The PDK used here is ASAP7 with modified .lib files: the timing, capacitance and power values were changed, while the .lef, .gds and wire RC files are unchanged. All results below are for the modified .lib, and differ from what the original PDK gives.

<file path="config.mk">
export PLATFORM = asap7
export DESIGN_NAME = mem_access_unit_flat
export DESIGN_NICKNAME = d
export VERILOG_FILES = /design/src/rtl/mem_access_unit_if.sv /design/src/rtl/mem_access_unit.sv /design/src/flat_wrapper.sv
export SDC_FILE = /design/constraint.sdc
export NUM_CORES = 1
export LEC_CHECK = 0
export BC_NLDM_LIB_FILES = /design/modified/asap7sc7p5t_AO_RVT_FF_nldm_211120.lib /design/modified/asap7sc7p5t_INVBUF_RVT_FF_nldm_220122.lib /design/modified/asap7sc7p5t_OA_RVT_FF_nldm_211120.lib /design/modified/asap7sc7p5t_SIMPLE_RVT_FF_nldm_211120.lib /design/modified/asap7sc7p5t_SEQ_RVT_FF_nldm_220123.lib
export BUFFER_PORTS_ARGS = -buffer_cell BUFx2_ASAP7_75t_R
export CORE_MARGIN = 1
export CORE_UTILIZATION = 53
export CORNER = BC
export DETAILED_ROUTE_END_ITERATION = 10
export PLACE_DENSITY_LB_ADDON = 0.08
export SLEW_MARGIN = 10
export SYNTH_ARGS = -nofsm -noshare
export SYNTH_HDL_FRONTEND = slang
export SYNTH_SLANG_ARGS = --single-unit
</file>
<file path="constraint.sdc">
# times in ps, capacitances in fF
create_clock -name clk -period 590 [get_ports clk]
set_input_delay 59 -clock clk [delete_from_list [all_inputs] [get_ports clk]]
set_output_delay 59 -clock clk [all_outputs]
set_load 0.5 [all_outputs]
</file>
<file path="src/rtl/mem_access_unit_if.sv">
// Request, data-memory and writeback signals of the load/store unit.
// A transfer on req_* or wb_* happens at a rising edge where valid && ready;
// the offering side holds valid and its payload stable until that edge.
interface mem_access_unit_if #(
  parameter int TAG_W = 4
);
  logic             req_valid;
  logic             req_ready;
  logic             req_we;
  logic             req_size;
  logic             req_signed;
  logic [18:0]      req_addr;
  logic [18:0]      req_wdata;
  logic [TAG_W-1:0] req_tag;
  logic [18:0]      mem_A;
  logic [18:0]      mem_WD;
  logic             mem_WE;
  logic             mem_Cant_Byte;
  logic             mem_reset_n;
  logic [18:0]      mem_RD;
  logic             wb_valid;
  logic             wb_ready;
  logic [18:0]      wb_data;
  logic [TAG_W-1:0] wb_tag;
  logic [7:0]       split_cnt;

  modport slave (
    input  req_valid, req_we, req_size, req_signed, req_addr, req_wdata, req_tag,
    input  mem_RD, wb_ready,
    output req_ready, mem_A, mem_WD, mem_WE, mem_Cant_Byte, mem_reset_n,
    output wb_valid, wb_data, wb_tag, split_cnt
  );

  modport master (
    output req_valid, req_we, req_size, req_signed, req_addr, req_wdata, req_tag,
    output mem_RD, wb_ready,
    input  req_ready, mem_A, mem_WD, mem_WE, mem_Cant_Byte, mem_reset_n,
    input  wb_valid, wb_data, wb_tag, split_cnt
  );
endinterface

</file>
<file path="src/rtl/mem_access_unit.sv">
// Load/store unit: byte/halfword accesses to a byte-wide memory, splitting
// misaligned halfwords into two byte accesses and extending load results.
module mem_access_unit #(
  parameter int TAG_W = 4
) (
  input  logic                   clk,
  input  logic                   reset,
  mem_access_unit_if.slave       bus,
  output logic [1:0]             fsm_state
);
  localparam logic [1:0] IDLE = 2'd0;
  localparam logic [1:0] ACC1 = 2'd1;
  localparam logic [1:0] ACC2 = 2'd2;
  localparam logic [1:0] DONE = 2'd3;

  logic [1:0]       state;
  logic             we_q, size_q, signed_q, split_q;
  logic [18:0]      addr_q, wdata_q;
  logic [TAG_W-1:0] tag_q;
  logic [15:0]      result_q;
  logic [7:0]       split_cnt_q;
  logic             hs, req_split;
  logic             unused_rd;

  assign hs        = bus.req_valid && bus.req_ready;
  assign req_split = bus.req_size && bus.req_addr[0];
  assign unused_rd = ^bus.mem_RD[18:16];

  always_ff @(posedge clk or posedge reset) begin
    if (reset) begin
      state       <= IDLE;
      we_q        <= 1'b0;
      size_q      <= 1'b0;
      signed_q    <= 1'b0;
      split_q     <= 1'b0;
      addr_q      <= '0;
      wdata_q     <= '0;
      tag_q       <= '0;
      result_q    <= '0;
      split_cnt_q <= '0;
    end else begin
      case (state)
        IDLE: begin
          if (hs) begin
            we_q     <= bus.req_we;
            size_q   <= bus.req_size;
            signed_q <= bus.req_signed;
            split_q  <= req_split;
            addr_q   <= bus.req_addr;
            wdata_q  <= bus.req_wdata;
            tag_q    <= bus.req_tag;
            state    <= ACC1;
            if (req_split && split_cnt_q != 8'hFF)
              split_cnt_q <= split_cnt_q + 8'd1;
          end
        end
        ACC1: begin
          // Split loads keep only the low byte here; ACC2 supplies the high byte.
          if (!we_q)
            result_q <= (split_q || !size_q) ? {8'h00, bus.mem_RD[7:0]} : bus.mem_RD[15:0];
          if (split_q)   state <= ACC2;
          else if (we_q) state <= IDLE;
          else           state <= DONE;
        end
        ACC2: begin
          if (!we_q)
            result_q[15:8] <= bus.mem_RD[7:0];
          state <= we_q ? IDLE : DONE;
        end
        default: begin
          if (bus.wb_ready)
            state <= IDLE;
        end
      endcase
    end
  end

  always_comb begin
    bus.mem_A         = '0;
    bus.mem_WD        = '0;
    bus.mem_WE        = 1'b0;
    bus.mem_Cant_Byte = 1'b0;
    bus.wb_valid      = 1'b0;
    bus.wb_data       = '0;
    bus.wb_tag        = '0;
    case (state)
      ACC1: begin
        bus.mem_A         = addr_q;
        bus.mem_Cant_Byte = size_q && !split_q;
        bus.mem_WD        = split_q ? {11'b0, wdata_q[7:0]} : wdata_q;
        bus.mem_WE        = we_q;
      end
      ACC2: begin
        bus.mem_A  = addr_q + 19'd1;
        bus.mem_WD = {11'b0, wdata_q[15:8]};
        bus.mem_WE = we_q;
      end
      DONE: begin
        bus.wb_valid = 1'b1;
        bus.wb_tag   = tag_q;
        if (size_q)
          bus.wb_data = {(signed_q ? {3{result_q[15]}} : 3'b000), result_q};
        else
          bus.wb_data = {(signed_q ? {11{result_q[7]}} : 11'b0), result_q[7:0]};
      end
      default: ;
    endcase
  end

  assign bus.req_ready   = (state == IDLE) && !reset;
  assign bus.mem_reset_n = ~reset;
  assign bus.split_cnt   = split_cnt_q;
  assign fsm_state       = state;
endmodule

</file>
<file path="src/flat_wrapper.sv">
// flat-port wrapper written by rule: the top's interface ports become plain ports
module mem_access_unit_flat 
#(
  parameter int TAG_W = 4
)
  (clk, reset, fsm_state, bus_req_valid, bus_req_we, bus_req_size, bus_req_signed, bus_req_addr, bus_req_wdata, bus_req_tag, bus_mem_RD, bus_wb_ready, bus_req_ready, bus_mem_A, bus_mem_WD, bus_mem_WE, bus_mem_Cant_Byte, bus_mem_reset_n, bus_wb_valid, bus_wb_data, bus_wb_tag, bus_split_cnt);
  mem_access_unit_if #(.TAG_W(TAG_W)) bus_i ();
  input  logic clk;
  input  logic reset;
  output logic [1:0] fsm_state;
  input wire logic [$bits(bus_i.req_valid)-1:0] bus_req_valid;
  input wire logic [$bits(bus_i.req_we)-1:0] bus_req_we;
  input wire logic [$bits(bus_i.req_size)-1:0] bus_req_size;
  input wire logic [$bits(bus_i.req_signed)-1:0] bus_req_signed;
  input wire logic [$bits(bus_i.req_addr)-1:0] bus_req_addr;
  input wire logic [$bits(bus_i.req_wdata)-1:0] bus_req_wdata;
  input wire logic [$bits(bus_i.req_tag)-1:0] bus_req_tag;
  input wire logic [$bits(bus_i.mem_RD)-1:0] bus_mem_RD;
  input wire logic [$bits(bus_i.wb_ready)-1:0] bus_wb_ready;
  output wire logic [$bits(bus_i.req_ready)-1:0] bus_req_ready;
  output wire logic [$bits(bus_i.mem_A)-1:0] bus_mem_A;
  output wire logic [$bits(bus_i.mem_WD)-1:0] bus_mem_WD;
  output wire logic [$bits(bus_i.mem_WE)-1:0] bus_mem_WE;
  output wire logic [$bits(bus_i.mem_Cant_Byte)-1:0] bus_mem_Cant_Byte;
  output wire logic [$bits(bus_i.mem_reset_n)-1:0] bus_mem_reset_n;
  output wire logic [$bits(bus_i.wb_valid)-1:0] bus_wb_valid;
  output wire logic [$bits(bus_i.wb_data)-1:0] bus_wb_data;
  output wire logic [$bits(bus_i.wb_tag)-1:0] bus_wb_tag;
  output wire logic [$bits(bus_i.split_cnt)-1:0] bus_split_cnt;
  assign bus_i.req_valid = bus_req_valid;
  assign bus_i.req_we = bus_req_we;
  assign bus_i.req_size = bus_req_size;
  assign bus_i.req_signed = bus_req_signed;
  assign bus_i.req_addr = bus_req_addr;
  assign bus_i.req_wdata = bus_req_wdata;
  assign bus_i.req_tag = bus_req_tag;
  assign bus_i.mem_RD = bus_mem_RD;
  assign bus_i.wb_ready = bus_wb_ready;
  assign bus_req_ready = bus_i.req_ready;
  assign bus_mem_A = bus_i.mem_A;
  assign bus_mem_WD = bus_i.mem_WD;
  assign bus_mem_WE = bus_i.mem_WE;
  assign bus_mem_Cant_Byte = bus_i.mem_Cant_Byte;
  assign bus_mem_reset_n = bus_i.mem_reset_n;
  assign bus_wb_valid = bus_i.wb_valid;
  assign bus_wb_data = bus_i.wb_data;
  assign bus_wb_tag = bus_i.wb_tag;
  assign bus_split_cnt = bus_i.split_cnt;
  mem_access_unit #(.TAG_W(TAG_W)) u_core (.clk(clk), .reset(reset), .bus(bus_i), .fsm_state(fsm_state));
endmodule
</file>
<file path="asap7_excerpts/config.mk">
# Excerpt of asap7/config.mk
# A value set with ?= is a default, which the design's own settings replace.
export DONT_USE_CELLS          = *x1p*_ASAP7* *xp*_ASAP7*
export DONT_USE_CELLS          += SDF* ICG*
export IO_PLACER_H             ?= M4
export IO_PLACER_V             ?= M5
export PLACE_DENSITY ?= 0.60
export MIN_ROUTING_LAYER       ?= M2
export MIN_CLK_ROUTING_LAYER   ?= M4
export MAX_ROUTING_LAYER       ?= M7
</file>
<file path="asap7_excerpts/tech.lef">
# Excerpt of asap7/lef/asap7_tech_1x_201209.lef
LAYER M2
  TYPE ROUTING ;
  DIRECTION HORIZONTAL ;
  WIDTH 0.018 ;
  PITCH 0.045 0.036 ;
END M2
LAYER M3
  TYPE ROUTING ;
  DIRECTION VERTICAL ;
  PITCH 0.036 ;
  WIDTH 0.018 ;
END M3
LAYER M4
  TYPE ROUTING ;
  DIRECTION HORIZONTAL ;
  PITCH 0.048 ;
  WIDTH 0.024 ;
END M4
LAYER M5
  TYPE ROUTING ;
  DIRECTION VERTICAL ;
  PITCH 0.048 ;
  WIDTH 0.024 ;
END M5
LAYER M6
  TYPE ROUTING ;
  DIRECTION HORIZONTAL ;
  PITCH 0.064 ;
  WIDTH 0.032 ;
END M6
LAYER M7
  TYPE ROUTING ;
  DIRECTION VERTICAL ;
  PITCH 0.064 ;
  WIDTH 0.032 ;
  TYPE ROUTING ;
  DIRECTION VERTICAL ;
END M7
# Excerpt of asap7/lef/asap7sc7p5t_28_R_1x_220121a.lef
SITE asap7sc7p5t
  CLASS CORE ;
  SIZE 0.054 BY 0.270 ;
END asap7sc7p5t
</file>
<file path="asap7_excerpts/setRC.tcl">
# Excerpt of asap7/setRC.tcl
# Resistance in kohm and capacitance in fF, per um of wire. Final timing uses extracted values instead.
set_layer_rc -layer M2 -resistance 4.62311E-02 -capacitance 1.84542E-01
set_layer_rc -layer M3 -resistance 3.63251E-02 -capacitance 1.53955E-01
set_layer_rc -layer M4 -resistance 2.03083E-02 -capacitance 1.89434E-01
set_layer_rc -layer M5 -resistance 1.93005E-02 -capacitance 1.71593E-01
set_layer_rc -layer M6 -resistance 1.18619E-02 -capacitance 1.76146E-01
set_layer_rc -layer M7 -resistance 1.25311E-02 -capacitance 1.47030E-01
set_wire_rc -signal -resistance 3.23151E-02 -capacitance 1.73323E-01
set_wire_rc -clock -resistance 5.13971E-02 -capacitance 1.44549E-01
</file>
<file path="asap7_excerpts/modified/cells.lib">
/* modified .lib: these are not the original PDK's values */
/* An excerpt, not the whole library; the values are the modified ones that the flow read. Cells:
   for some kinds of gate, the type with the most instances after synthesis (run 1). Some cells of
   the worst setup path after synthesis (run 1) are included. Some of that path's arcs have their
   delay table, with only the index points near the path's slews and loads. The other tables are
   samples, cut to their first index points. All files have the units and conditions of the first.
   Everything else is left out. */
/* /design/modified/asap7sc7p5t_AO_RVT_FF_nldm_211120.lib (modified) */
library (asap7sc7p5t_AO_RVT_FF_nldm_211120) {
  delay_model : table_lookup;
  capacitive_load_unit (1,ff);
  leakage_power_unit : "1pW";
  time_unit : "1ps";
  voltage_unit : "1V";
  nom_voltage : 0.77;
  lu_table_template (delay_template_7x7_x1) {
    variable_1 : input_net_transition;
    variable_2 : total_output_net_capacitance;
  }
  cell (AO221x1_ASAP7_75t_R) {
    area : 0.1458;
    leakage_power () {
      value : 34.159;
    }
    pin (Y) {
      direction : output;
      function : "(A1 * A2) + (B1 * B2) + (C)";
      max_capacitance : 46.08;
      timing () {
        related_pin : "A1";
        timing_sense : positive_unate;
        timing_type : combinational;
        cell_rise (delay_template_7x7_x1) {
          index_1 ("5, 10, 20");
          index_2 ("0.72, 1.44");
          values ( \
            "23.6755, 26.7138", \
            "25.2674, 28.3097", \
            "28.8775, 31.9081" \
          );
        }
      }
    }
    pin (A1) {
      direction : input;
      capacitance : 0.450982;
      rise_capacitance : 0.444517;
      fall_capacitance : 0.450982;
    }
    pin (A2) {
      direction : input;
      capacitance : 0.421582;
      rise_capacitance : 0.419136;
      fall_capacitance : 0.421582;
    }
    pin (B1) {
      direction : input;
      capacitance : 0.490574;
      rise_capacitance : 0.490562;
      fall_capacitance : 0.490574;
    }
    pin (B2) {
      direction : input;
      capacitance : 0.462324;
      rise_capacitance : 0.462324;
      fall_capacitance : 0.457959;
    }
    pin (C) {
      direction : input;
      capacitance : 0.459594;
      rise_capacitance : 0.452952;
      fall_capacitance : 0.459594;
    }
  }
}
/* /design/modified/asap7sc7p5t_INVBUF_RVT_FF_nldm_220122.lib (modified) */
library (asap7sc7p5t_INVBUF_RVT_FF_nldm_211120) {
  lu_table_template (delay_template_7x7_x1) {
    variable_1 : input_net_transition;
    variable_2 : total_output_net_capacitance;
  }
  cell (BUFx2_ASAP7_75t_R) {
    area : 0.0729;
    leakage_power () {
      value : 64.3642;
    }
    pin (Y) {
      direction : output;
      function : "A";
      max_capacitance : 92.16;
    }
    pin (A) {
      direction : input;
      capacitance : 0.611665;
      rise_capacitance : 0.611665;
      fall_capacitance : 0.611308;
    }
  }
  cell (BUFx3_ASAP7_75t_R) {
    area : 0.08748;
    pin (Y) {
      direction : output;
      function : "A";
      max_capacitance : 92.16;
      timing () {
        related_pin : "A";
        timing_sense : positive_unate;
        timing_type : combinational;
        cell_rise (delay_template_7x7_x1) {
          index_1 ("10, 20, 40");
          index_2 ("5.76, 11.52, 23.04");
          values ( \
            "25.0834, 32.6195, 47.2228", \
            "28.96, 36.4351, 51.0432", \
            "34.1659, 41.772, 56.3154" \
          );
        }
      }
    }
    pin (A) {
      direction : input;
      capacitance : 0.735124;
      rise_capacitance : 0.734968;
      fall_capacitance : 0.735124;
    }
  }
  cell (INVx1_ASAP7_75t_R) {
    area : 0.04374;
    leakage_power () {
      value : 16.3081;
    }
    pin (Y) {
      direction : output;
      function : "!A";
      max_capacitance : 46.08;
      timing () {
        related_pin : "A";
        timing_sense : negative_unate;
        timing_type : combinational;
        cell_rise (delay_template_7x7_x1) {
          index_1 ("5, 10, 20");
          index_2 ("11.52, 23.04, 46.08");
          values ( \
            "36.636, 69.5527, 135.222", \
            "38.4438, 71.2655, 137.032", \
            "42.1958, 74.941, 140.672" \
          );
        }
      }
    }
    pin (A) {
      direction : input;
      capacitance : 0.786273;
      rise_capacitance : 0.78623;
      fall_capacitance : 0.786273;
    }
  }
}
/* /design/modified/asap7sc7p5t_OA_RVT_FF_nldm_211120.lib (modified) */
library (asap7sc7p5t_OA_RVT_FF_nldm_211120) {
  lu_table_template (delay_template_7x7_x1) {
    variable_1 : input_net_transition;
    variable_2 : total_output_net_capacitance;
  }
  power_lut_template (power_template_7x7_x1) {
    variable_1 : input_transition_time;
    variable_2 : total_output_net_capacitance;
  }
  cell (OA21x2_ASAP7_75t_R) {
    area : 0.10206;
    leakage_power () {
      value : 85.243;
    }
    pin (Y) {
      direction : output;
      function : "(A1 * B) + (A2 * B)";
      max_capacitance : 92.16;
      timing () {
        related_pin : "A1";
        timing_sense : positive_unate;
        timing_type : combinational;
        cell_rise (delay_template_7x7_x1) {
          index_1 ("5, 10, 20");
          index_2 ("1.44, 2.88");
          values ( \
            "29.6666, 34.4666", \
            "32.4386, 37.2398", \
            "37.7534, 42.5051" \
          );
        }
      }
      internal_power () {
        related_pin : "B";
        when : "(!A1 * A2)";
        rise_power (power_template_7x7_x1) {
          index_1 ("5, 10");
          index_2 ("1.44, 2.88, 5.76");
          values ( \
            "0.19899, 0.208199, 0.218461", \
            "0.193583, 0.202181, 0.212988" \
          );
        }
      }
    }
    pin (A1) {
      direction : input;
      capacitance : 0.624541;
      rise_capacitance : 0.616221;
      fall_capacitance : 0.624541;
    }
    pin (A2) {
      direction : input;
      capacitance : 0.654975;
      rise_capacitance : 0.654975;
      fall_capacitance : 0.654905;
    }
    pin (B) {
      direction : input;
      capacitance : 0.642684;
      rise_capacitance : 0.642684;
      fall_capacitance : 0.635545;
    }
  }
}
/* /design/modified/asap7sc7p5t_SIMPLE_RVT_FF_nldm_211120.lib (modified) */
library (asap7sc7p5t_SIMPLE_RVT_FF_nldm_250407) {
  lu_table_template (delay_template_7x7) {
    variable_1 : input_net_transition;
    variable_2 : total_output_net_capacitance;
  }
  power_lut_template (power_template_7x7) {
    variable_1 : input_transition_time;
    variable_2 : total_output_net_capacitance;
  }
  cell (AND3x1_ASAP7_75t_R) {
    area : 0.08748;
    cell_leakage_power : 42.5583;
    leakage_power () {
      value : 42.5583;
    }
    pin (Y) {
      direction : output;
      function : "(A * B * C)";
      max_capacitance : 46.08;
    }
    pin (A) {
      direction : input;
      capacitance : 0.705588;
      rise_capacitance : 0.704616;
      fall_capacitance : 0.705588;
    }
    pin (B) {
      direction : input;
      capacitance : 0.661443;
      rise_capacitance : 0.661443;
      fall_capacitance : 0.649378;
    }
    pin (C) {
      direction : input;
      capacitance : 0.69705;
      rise_capacitance : 0.69705;
      fall_capacitance : 0.684156;
    }
  }
  cell (AND4x1_ASAP7_75t_R) {
    area : 0.10206;
    pin (Y) {
      direction : output;
      function : "(A * B * C * D)";
      max_capacitance : 46.08;
      timing () {
        related_pin : "C";
        timing_sense : positive_unate;
        timing_type : combinational;
        cell_rise (delay_template_7x7) {
          index_1 ("80, 160, 320");
          index_2 ("0.72, 1.44");
          values ( \
            "43.0831, 47.5804", \
            "50.8805, 55.6061", \
            "62.1493, 67.508" \
          );
        }
      }
    }
    pin (A) {
      direction : input;
      capacitance : 0.710197;
      rise_capacitance : 0.708899;
      fall_capacitance : 0.710197;
    }
    pin (B) {
      direction : input;
      capacitance : 0.662968;
      rise_capacitance : 0.662968;
      fall_capacitance : 0.651581;
    }
    pin (C) {
      direction : input;
      capacitance : 0.66108;
      rise_capacitance : 0.66108;
      fall_capacitance : 0.648683;
    }
    pin (D) {
      direction : input;
      capacitance : 0.68046;
      rise_capacitance : 0.68046;
      fall_capacitance : 0.667276;
    }
  }
  cell (AND5x1_ASAP7_75t_R) {
    area : 0.11664;
    pin (Y) {
      direction : output;
      function : "(A * B * C * D * E)";
      max_capacitance : 368.64;
      timing () {
        related_pin : "C";
        timing_sense : positive_unate;
        timing_type : combinational;
        cell_rise (delay_template_7x7) {
          index_1 ("20, 40");
          index_2 ("5.76, 11.52");
          values ( \
            "65.7716, 89.3232", \
            "69.9944, 93.6255" \
          );
        }
      }
    }
    pin (A) {
      direction : input;
      capacitance : 0.611043;
      rise_capacitance : 0.609027;
      fall_capacitance : 0.611043;
    }
    pin (B) {
      direction : input;
      capacitance : 0.562722;
      rise_capacitance : 0.562722;
      fall_capacitance : 0.551781;
    }
    pin (C) {
      direction : input;
      capacitance : 0.561196;
      rise_capacitance : 0.561196;
      fall_capacitance : 0.549279;
    }
    pin (D) {
      direction : input;
      capacitance : 0.560848;
      rise_capacitance : 0.560848;
      fall_capacitance : 0.548278;
    }
    pin (E) {
      direction : input;
      capacitance : 0.605237;
      rise_capacitance : 0.605237;
      fall_capacitance : 0.591729;
    }
  }
  cell (NAND2x1_ASAP7_75t_R) {
    area : 0.08748;
    cell_leakage_power : 59.1485;
    leakage_power () {
      value : 59.1485;
    }
    pin (Y) {
      direction : output;
      function : "(!A) + (!B)";
      max_capacitance : 46.08;
      timing () {
        related_pin : "A";
        timing_sense : negative_unate;
        timing_type : combinational;
        cell_rise (delay_template_7x7) {
          index_1 ("5, 10, 20");
          index_2 ("0.72, 1.44, 2.88");
          values ( \
            "9.92632, 12.4892, 17.4711", \
            "12.0243, 14.6025, 19.6183", \
            "15.7367, 18.8044, 24.0179" \
          );
        }
      }
      internal_power () {
        related_pin : "B";
        rise_power (power_template_7x7) {
          index_1 ("5, 10, 20");
          index_2 ("0.72, 1.44, 2.88");
          values ( \
            "0.359999, 0.393595, 0.424335", \
            "0.32834, 0.357489, 0.391392", \
            "0.317148, 0.334586, 0.357979" \
          );
        }
      }
    }
    pin (A) {
      direction : input;
      capacitance : 0.863184;
      rise_capacitance : 0.863184;
      fall_capacitance : 0.836248;
    }
    pin (B) {
      direction : input;
      capacitance : 0.86444;
      rise_capacitance : 0.863152;
      fall_capacitance : 0.86444;
    }
  }
  cell (NOR2x1_ASAP7_75t_R) {
    area : 0.08748;
    cell_leakage_power : 24.3126;
    leakage_power () {
      value : 24.3126;
    }
    pin (Y) {
      direction : output;
      function : "(!A * !B)";
      max_capacitance : 46.08;
      timing () {
        related_pin : "A";
        timing_sense : negative_unate;
        timing_type : combinational;
        cell_rise (delay_template_7x7) {
          index_1 ("5, 10");
          index_2 ("0.72, 1.44");
          values ( \
            "7.89409, 10.0919", \
            "9.31204, 11.58" \
          );
        }
      }
    }
    pin (A) {
      direction : input;
      capacitance : 1.19838;
      rise_capacitance : 1.15803;
      fall_capacitance : 1.19838;
    }
    pin (B) {
      direction : input;
      capacitance : 1.21461;
      rise_capacitance : 1.21461;
      fall_capacitance : 1.21245;
    }
  }
  cell (OR3x1_ASAP7_75t_R) {
    area : 0.08748;
    cell_leakage_power : 61.1576;
    leakage_power () {
      value : 61.1576;
    }
    pin (Y) {
      direction : output;
      function : "(A) + (B) + (C)";
      max_capacitance : 46.08;
      timing () {
        related_pin : "A";
        timing_sense : positive_unate;
        timing_type : combinational;
        cell_rise (delay_template_7x7) {
          index_1 ("5, 10, 20");
          index_2 ("0.72, 1.44, 2.88");
          values ( \
            "11.4834, 13.876, 18.3607", \
            "13.101, 15.4967, 19.99", \
            "15.3106, 17.7408, 22.2956" \
          );
        }
      }
    }
    pin (A) {
      direction : input;
      capacitance : 0.705991;
      rise_capacitance : 0.705991;
      fall_capacitance : 0.704664;
    }
    pin (B) {
      direction : input;
      capacitance : 0.662242;
      rise_capacitance : 0.649577;
      fall_capacitance : 0.662242;
    }
    pin (C) {
      direction : input;
      capacitance : 0.697969;
      rise_capacitance : 0.683816;
      fall_capacitance : 0.697969;
    }
  }
  cell (TIEHIx1_ASAP7_75t_R) {
    area : 0.04374;
    cell_leakage_power : 0.441071;
    leakage_power () {
      value : 0.441071;
    }
    pin (H) {
      direction : output;
      function : "1";
    }
  }
  cell (XNOR2x2_ASAP7_75t_R) {
    area : 0.16038;
    cell_leakage_power : 89.5317;
    leakage_power () {
      value : 89.5317;
    }
    pin (Y) {
      direction : output;
      function : "(A * B) + (!A * !B)";
      max_capacitance : 92.16;
      timing () {
        related_pin : "B";
        timing_sense : non_unate;
        timing_type : combinational;
        cell_rise (delay_template_7x7) {
          index_1 ("20, 40");
          index_2 ("1.44, 2.88");
          values ( \
            "28.7711, 31.4435", \
            "33.0211, 35.6962" \
          );
        }
      }
    }
    pin (A) {
      direction : input;
      capacitance : 1.08224;
      rise_capacitance : 1.07583;
      fall_capacitance : 1.08224;
    }
    pin (B) {
      direction : input;
      capacitance : 1.01434;
      rise_capacitance : 1.01434;
      fall_capacitance : 0.918217;
    }
  }
}
/* /design/modified/asap7sc7p5t_SEQ_RVT_FF_nldm_220123.lib (modified) */
library (asap7sc7p5t_SEQ_RVT_FF_nldm_220123) {
  lu_table_template (delay_template_7x7) {
    variable_1 : input_net_transition;
    variable_2 : total_output_net_capacitance;
  }
  power_lut_template (passive_power_template_7x1) {
    variable_1 : input_transition_time;
  }
  cell (DFFASRHQNx1_ASAP7_75t_R) {
    area : 0.37908;
    leakage_power () {
      value : 150.63;
    }
    pin (QN) {
      direction : output;
      function : "IQN";
      max_capacitance : 46.08;
      timing () {
        related_pin : "CLK";
        timing_sense : non_unate;
        timing_type : rising_edge;
        cell_rise (delay_template_7x7) {
          index_1 ("5, 10");
          index_2 ("0.72, 1.44");
          values ( \
            "70.1934, 76.904", \
            "73.0721, 79.8019" \
          );
        }
      }
    }
    pin (CLK) {
      direction : input;
      capacitance : 0.598751;
      rise_capacitance : 0.598751;
      fall_capacitance : 0.59852;
      internal_power () {
        when : "(!D * !RESETN * !SETN * !QN)";
        rise_power (passive_power_template_7x1) {
          index_1 ("5, 10");
          values ( \
            "0.31443, 0.30988" \
          );
        }
      }
    }
    pin (D) {
      direction : input;
      capacitance : 0.741881;
      rise_capacitance : 0.741881;
      fall_capacitance : 0.738408;
    }
    pin (RESETN) {
      direction : input;
      capacitance : 0.955462;
      rise_capacitance : 0.955462;
      fall_capacitance : 0.952361;
    }
    pin (SETN) {
      direction : input;
      capacitance : 1.38571;
      rise_capacitance : 1.38291;
      fall_capacitance : 1.38571;
    }
    ff (IQN,IQNN) {
      clear : "!SETN";
      clocked_on : "CLK";
      next_state : "!D";
      preset : "!RESETN";
    }
  }
}
</file>
The following results are with the modified .lib, not the original.
The excerpt's cells in the synthesized netlist (run 1)

Cells by type:

| cell                          | number | area of all instances (um2) |
|---|---|---|
| DFFASRHQNx1                   | 72     | 27.294 |
| OA21x2                        | 71     | 7.246 |
| NAND2x1                       | 62     | 5.424 |
| NOR2x1                        | 34     | 2.974 |
| INVx1                         | 26     | 1.137 |
| OR3x1                         | 22     | 1.925 |
| AND3x1                        | 18     | 1.575 |
| BUFx2                         | 11     | 0.802 |
| BUFx3                         | 10     | 0.875 |
| AO221x1                       | 9      | 1.312 |
| XNOR2x2                       | 5      | 0.802 |
| AND5x1                        | 5      | 0.583 |
| AND4x1                        | 3      | 0.306 |
| TIEHIx1                       | 1      | 0.044 |
| types not in the excerpt (15) | 77     | 9.010 |
| all cells                     | 426    | 61.309 |

Cell delays on the worst setup path before layout (run 1)

OpenSTA, ideal clock, no wires.

Path type: input -> register
Arrival at the input port: 59.0 ps

Arcs:

| cell    | timing arc | transitions  | input transition (ps) | load capacitance (fF) | arc delay (ps) |
|---|---|---|---|---|---|
| INVx1   | A -> Y     | fall -> rise | 0.0                   | 70.62                 | 203.2 |
| AND4x1  | C -> Y     | rise -> rise | 456.3                 | 1.30                  | 76.5 |
| BUFx3   | A -> Y     | rise -> rise | 30.7                  | 6.62                  | 32.9 |
| AND5x1  | C -> Y     | rise -> rise | 23.9                  | 1.01                  | 47.2 |
| XNOR2x2 | B -> Y     | rise -> rise | 21.1                  | 0.74                  | 27.7 |

Arrival: 446.5 ps
Data required time: 561.7 ps
Slack: 115.2 ps

The following results are with the modified .lib, not the original.
==> results of run 1 <==
==> placed cells by master (no fill, tap or decap), types with 2 or more instances in the layout <==
cell	count
AND2x2	9
AND3x1	18
AND4x1	3
AND5x1	5
AO21x1	5
AO221x1	9
AOI21x1	2
BUFx2	141
BUFx4	9
DFFASRHQNx1	72
INVx1	25
INVx2	4
INVx3	2
INVx4	3
NAND2x1	62
NOR2x1	34
OA211x2	3
OA21x2	71
OAI21x1	14
OAI22x1	8
OR2x2	9
OR3x1	22
OR4x1	6
OR5x1	7
TIEHIx1	72
XNOR2x2	5
==> per-layer routing <==
| layer | up-vias | track usage, % |
|---|---|---|
| M3 | 312 | 19.3 |
| M6 | 0 | 0 |
| M2 | 2515 | 22.5 |
| M4 | 87 | 3.91 |
| M7 | - | 0 |
| M1 | 1777 | - |
| M5 | 0 | 4.16 |
==> per-stage QoR <==
step / setup WS, ps / instance area [um^2] / utilization [%] / hold slack [ps]
2_1_floorplan: 115 / 64.4 / - / 64.6
5_1_grt: 84.5 / 75.4 / 67.0 / 0.376
3_5_place_dp: 168 / 73.9 / 65.6 / 64.7
4_1_cts: 101 / 75.4 / 67.0 / 1.22
3_3_place_gp: 174 / 73.9 / 65.6 / 64.7
6_report: 101 / 75.4 / 67.0 / 2.60
==> sequential cells by signal, indices dropped and copies added (netlist names) <==
signal	cells
u_core.bus.split_cnt	8
u_core.result_q	16
u_core.we_q	1
u_core.split_q	1
u_core.signed_q	1
u_core.size_q	1
u_core.fsm_state	2
u_core.wdata_q	19
u_core.addr_q	19
u_core.tag_q	4
==> kinds of logic (layout without fill, tap and decap cells) <==
family	after synthesis	after routing	share of synthesized area (%)
compound gates	112	112	20.2
other cells	1	72	0.0713
xor+xnor	6	6	1.57
simple gates	177	177	26.2
flops	72	72	44.5
buf+inv	58	187	7.49
==> worst max-delay path: stages, from the launching register on <==
cell         delay [ps]
DFFASRHQNx1         149
OR2x2                66
INVx1                44
OA21x2               48
AND2x2               27
BUFx2                21
==> path summary, 6_finish.rpt <==
kind,start,end,slack [ps],depth (start not counted)
hold reg to reg,u_core.bus.split_cnt[6],u_core.bus.split_cnt[6],78,1
hold / removal,reset,u_core.tag_q[2],3,3
setup / recovery,u_core.fsm_state[1],bus_wb_data[18],101,5
setup reg to reg,u_core.fsm_state[0],u_core.addr_q[16],145,5
min in group clk,bus_wb_ready,u_core.fsm_state[1],4,3
max in group asynchronous,reset,u_core.result_q[0],444,4
==> layout make-up <==
class,instances,area (um^2),share of cell area [%]
Tap cell,78,2.27,3.02
Clock inverter,6,0.408,0.541
Sequential cell,72,27.3,36.2
Multi-Input combinational cell,295,29.4,39.0
Tie cell,72,3.15,4.18
Timing Repair Buffer,143,10.5,13.9
Clock buffer,10,1.04,1.37
Inverter,28,1.33,1.76
==> report_power, final <==
group	leakage, nW	total [mW]	internal [mW]	switching (mW)
registers	6.94	0.426	0.305	0.122
logic	20.4	0.566	0.311	0.255
clock network	0.702	0.115	0.0385	0.0764
==> flow_metrics.env, run 1 <==
export IMPL_cp_required_ps=531
export IMPL_grt_max_degree=58
export IMPL_slew_headroom_pct=35.6
export IMPL_worstSetupPathType="reg2out"
export IMPL_cts_tree="built"
export IMPL_ioPinCount=144
export IMPL_synth_ff_type="DFFASRHQNx1"
export IMPL_syn_inst=426
export IMPL_clk_pin_slew_worst_paths_ps=27
export IMPL_p_leak_nw=28.0
export IMPL_antenna_cells=0
export IMPL_portBuffers=140
export IMPL_cts_max_level=3
export IMPL_postCtsResizedCells=0
export IMPL_worst_pin_slew_ps=206
export IMPL_post_place_cells=687
export IMPL_fin_crit_sh_pct=82.9
export IMPL_syn_to_final_growth_pct=23.0
export IMPL_cts_setup_buffers=0
export IMPL_synth_top_area_share_pct=44.5
export IMPL_ys_ff_latch=72
export IMPL_dieArea_um2=163
export IMPL_clkLatencyLatePin_ps=70
export IMPL_dr_wl_m3_um=631
export IMPL_fp_dieW_um=12.8
export IMPL_worst_clock_skew_ps=4.01
export IMPL_finalSetupViolations=0
export IMPL_yosysWarnings=1
export IMPL_ys_async_sr_fraction_pct=100
export IMPL_power_mw=1.11
export IMPL_viasPerCell=6.66
export IMPL_grt_pass1_vias=4517
export IMPL_m4_wirelength_um=140
export IMPL_track_usage_pct=10.1
export IMPL_end_kind="primary output"
export IMPL_drtIter0Drc=96
export IMPL_ys_seq_area_share_pct=44.5
export IMPL_grt_overflow_total=0
export IMPL_m2_length_um=471
export IMPL_grt_setup_unrepaired="false"
export IMPL_status="completed"
export IMPL_fillers=651
export IMPL_clockRootBuffer="BUFx4"
export IMPL_peakVddDrop_uv=5150
export IMPL_fin_nets=689
export IMPL_drv_cap=0
export IMPL_place_gp_congestion=0.566
export IMPL_synth_top_area_cell="DFFASRHQNx1"
export IMPL_dp_hpwl_um=996
export IMPL_finalHoldViolations=0
export IMPL_arrival_ps=430
export IMPL_period_minus_slack_ps=489
export IMPL_netlist_cell_type_count=29
export IMPL_first_pass_iters=4
export IMPL_holdBufCountCts=1
export IMPL_grt_pass1_wl_um=2140
export IMPL_syn_area_per_cell_um2=0.144
export IMPL_min_path_type="in2async"
export IMPL_netlist_area_um2=61.3
export IMPL_max_clock_path_buffers=2
export IMPL_wl_per_cell_um=1.86
export IMPL_netlist_top_cells_count="72 x DFFASRHQNx1, 71 x OA21x2, 62 x NAND2x1"
export IMPL_max_freq_mhz=2050
export IMPL_drive_gt1_share_pct=41.9
export IMPL_synth_area_leaders="DFFASRHQNx1 45%, OA21x2 12%, NAND2x1 8.8%"
export IMPL_top_layer_used="M5"
export IMPL_power_density_mw_per_mm2=14700
export IMPL_final_max_slew_violation_count=0
export IMPL_vias=4691
export IMPL_clock_sinks=72
export IMPL_fin_tns_setup_ps=0
export IMPL_fin_cells=704
export IMPL_start_kind="flip-flop"
export IMPL_chipHeight_um=12.8
export IMPL_synth_most_common_cell="DFFASRHQNx1"
export IMPL_start_util_pct=54.5
export IMPL_cts_buffers=9
export IMPL_wirelength_um=1310
export IMPL_design_core_area_um2=113
export IMPL_drc=0
export IMPL_final_antenna_net_count=0
export IMPL_rows=39
export IMPL_crit_path_max_fanout=12
No activity file was read; power rests on OpenSTA's default activity.
==> inputs of run 2 (changes only) <==
clock period = 500 ps   (was 590 ps; I/O delays follow)
The following results are with the modified .lib, not the original.
==> flow_metrics.env, run 2 (synthesis gave the netlist of run 1 again) <==
export IMPL_status="completed"
export IMPL_p_leak_nw=29.8
export IMPL_final_common_cell="BUFx2"
export IMPL_max_freq_mhz=2130
export IMPL_wirelength_um=1350
export IMPL_multi_input_area_um2=29.4
export IMPL_place_gp_congestion=0.579
export IMPL_fillers=620
export IMPL_fin_ws_ps=30.6
export IMPL_worstSetupPathType="reg2out"
export IMPL_wl_per_cell_um=1.79
export IMPL_dieArea_um2=163
export IMPL_design_core_area_um2=113
export IMPL_postCtsResizedCells=0
export IMPL_viasPerCell=6.56
export IMPL_cts_tree="built"
export IMPL_end_kind="primary output"
export IMPL_min_from="bus_req_signed"
export IMPL_top_layer_used="M5"
export IMPL_period_minus_slack_ps=469
export IMPL_track_usage_pct=10.4
export IMPL_clockRootBuffer="BUFx4"
export IMPL_grt_setup_unrepaired="false"
export IMPL_finalHoldViolations=0
export IMPL_finalSetupViolations=0
export IMPL_pre_cts_ws_ps=87.0
export IMPL_final_max_slew_violation_count=0
export IMPL_grt_overflow_total=0
export IMPL_peakVddDrop_uv=5720
export IMPL_cts_buffers=9
export IMPL_cp_required_ps=450
export IMPL_fin_util_pct=70.3
export IMPL_power_density_mw_per_mm2=16500
export IMPL_ioPinCount=144
export IMPL_min_path_type="in2reg"
export IMPL_dr_wl_m3_um=641
export IMPL_arrival_ps=419
export IMPL_post_place_cells=689
export IMPL_seqCellArea_um2=27.3
export IMPL_cts_max_level=3
export IMPL_min_to="u_core.signed_q"
export IMPL_vias=4954
export IMPL_final_antenna_net_count=0
export IMPL_syn_to_final_growth_pct=29.1
export IMPL_clk_pin_slew_worst_paths_ps=25
export IMPL_grt_pass1_wl_um=2210
export IMPL_drc=0
export IMPL_drv_cap=0
export IMPL_r2r_end="u_core.tag_q[3]"
export IMPL_clkLatencyLatePin_ps=69
export IMPL_first_pass_iters=4
export IMPL_start_kind="flip-flop"
export IMPL_reg_top3="u_core.addr_q x19, u_core.wdata_q x19, u_core.result_q x16"
export IMPL_chipHeight_um=12.8
export IMPL_crit_path_max_fanout=12
export IMPL_clock_sinks=72
export IMPL_start_util_pct=54.5
export IMPL_fin_nets=741
export IMPL_rrSetupSlack_ps=69
export IMPL_fin_crit_sh_pct=93.9
export IMPL_grt_max_degree=62
export IMPL_antenna_cells=0
export IMPL_fp_dieW_um=12.8
export IMPL_rows=39
export IMPL_hold_depth=3
export IMPL_reg2reg_depth=5
export IMPL_slew_headroom_pct=37.8
export IMPL_fin_tns_setup_ps=0
export IMPL_fin_cells=755
export IMPL_drive_gt1_share_pct=46.2
export IMPL_m2_length_um=472
export IMPL_worst_clock_skew_ps=3.64
export IMPL_dp_hpwl_um=983
export IMPL_m4_wirelength_um=162
export IMPL_drtIter0Drc=106
export IMPL_max_clock_path_buffers=2
export IMPL_portBuffers=140
export IMPL_r2r_start="u_core.fsm_state[0]"
export IMPL_grt_pass1_vias=4744
export IMPL_final_cell_mix="191 x BUFx2, 72 x DFFASRHQNx1, 72 x TIEHIx1"
export IMPL_worst_pin_slew_ps=199
## run 2: cell types whose count changed in the layout (fill, tap and decap cells not counted)
| cell | before | now |
|---|---|---|
| BUFx2 | 141 | 191 |
| BUFx3 | 1 | 3 |
| BUFx4f | 1 | 2 |
| INVx2 | 4 | 5 |
| INVx3 | 2 | 0 |
| INVx4 | 3 | 2 |
## run 2: power by group
group / switching [mW] / total (mW) / internal, mW
Sequential: 0.133 / 0.493 / 0.360
Combinational: 0.315 / 0.686 / 0.372
Clock: 0.0850 / 0.130 / 0.0453
## run 2: critical path, cell delays in order (launching register included)
cell and delay [ps]:
DFFASRHQNx1 141, OR2x2 66, INVx1 46, OA21x2 46, AND2x2 28, BUFx2 21
## run 2: timing repair
item / CTS / global route
hold buffers: 51 / 0
hold endpoints to repair: 69 / 0
setup buffers: 0 / 0
## run 2: metal layers
| layer | global-route usage (%) | up-vias |
|---|---|---|
| M2 | 23.0 | 2632 |
| M5 | 4.74 | 0 |
| M1 | - | 1880 |
| M7 | 0 | - |
| M3 | 19.7 | 356 |
| M6 | 0 | 0 |
| M4 | 4.06 | 86 |
## run 2: how the worst max path moves through the flow
stage | startpoint | end | slack, ps | cells after the start
floorplan | reset | u_core.bus.split_cnt[3] | 34 | 5
global placement | u_core.fsm_state[0] | u_core.addr_q[9] | 90 | 5
detailed placement | u_core.fsm_state[0] | u_core.addr_q[9] | 87 | 5
CTS | u_core.fsm_state[0] | bus_wb_data[16] | 27 | 5
global route | u_core.fsm_state[0] | bus_wb_data[16] | 11 | 5
finish | u_core.fsm_state[0] | bus_wb_data[16] | 31 | 5
## run 2: through the flow
step | power [mW] | cell area [um^2] | hold slack [ps]
2_1_floorplan | 1.04 | 64.4 | 55.6
3_3_place_gp | 1.17 | 74.1 | 58.4
3_5_place_dp | 1.18 | 74.1 | 59.2
4_1_cts | 1.31 | 79.2 | 5.13
5_1_grt | 1.36 | 79.2 | 2.32
6_report | 1.31 | 79.2 | 6.76
## run 2: area by class of cell
cell class	instances	area share (%)
Multi-Input combinational cell	295	37.1
Timing Repair Buffer	195	18.1
Clock inverter	4	0.295
Clock buffer	11	1.46
Tie cell	72	3.98
Tap cell	78	2.87
Inverter	28	1.68
Sequential cell	72	34.5
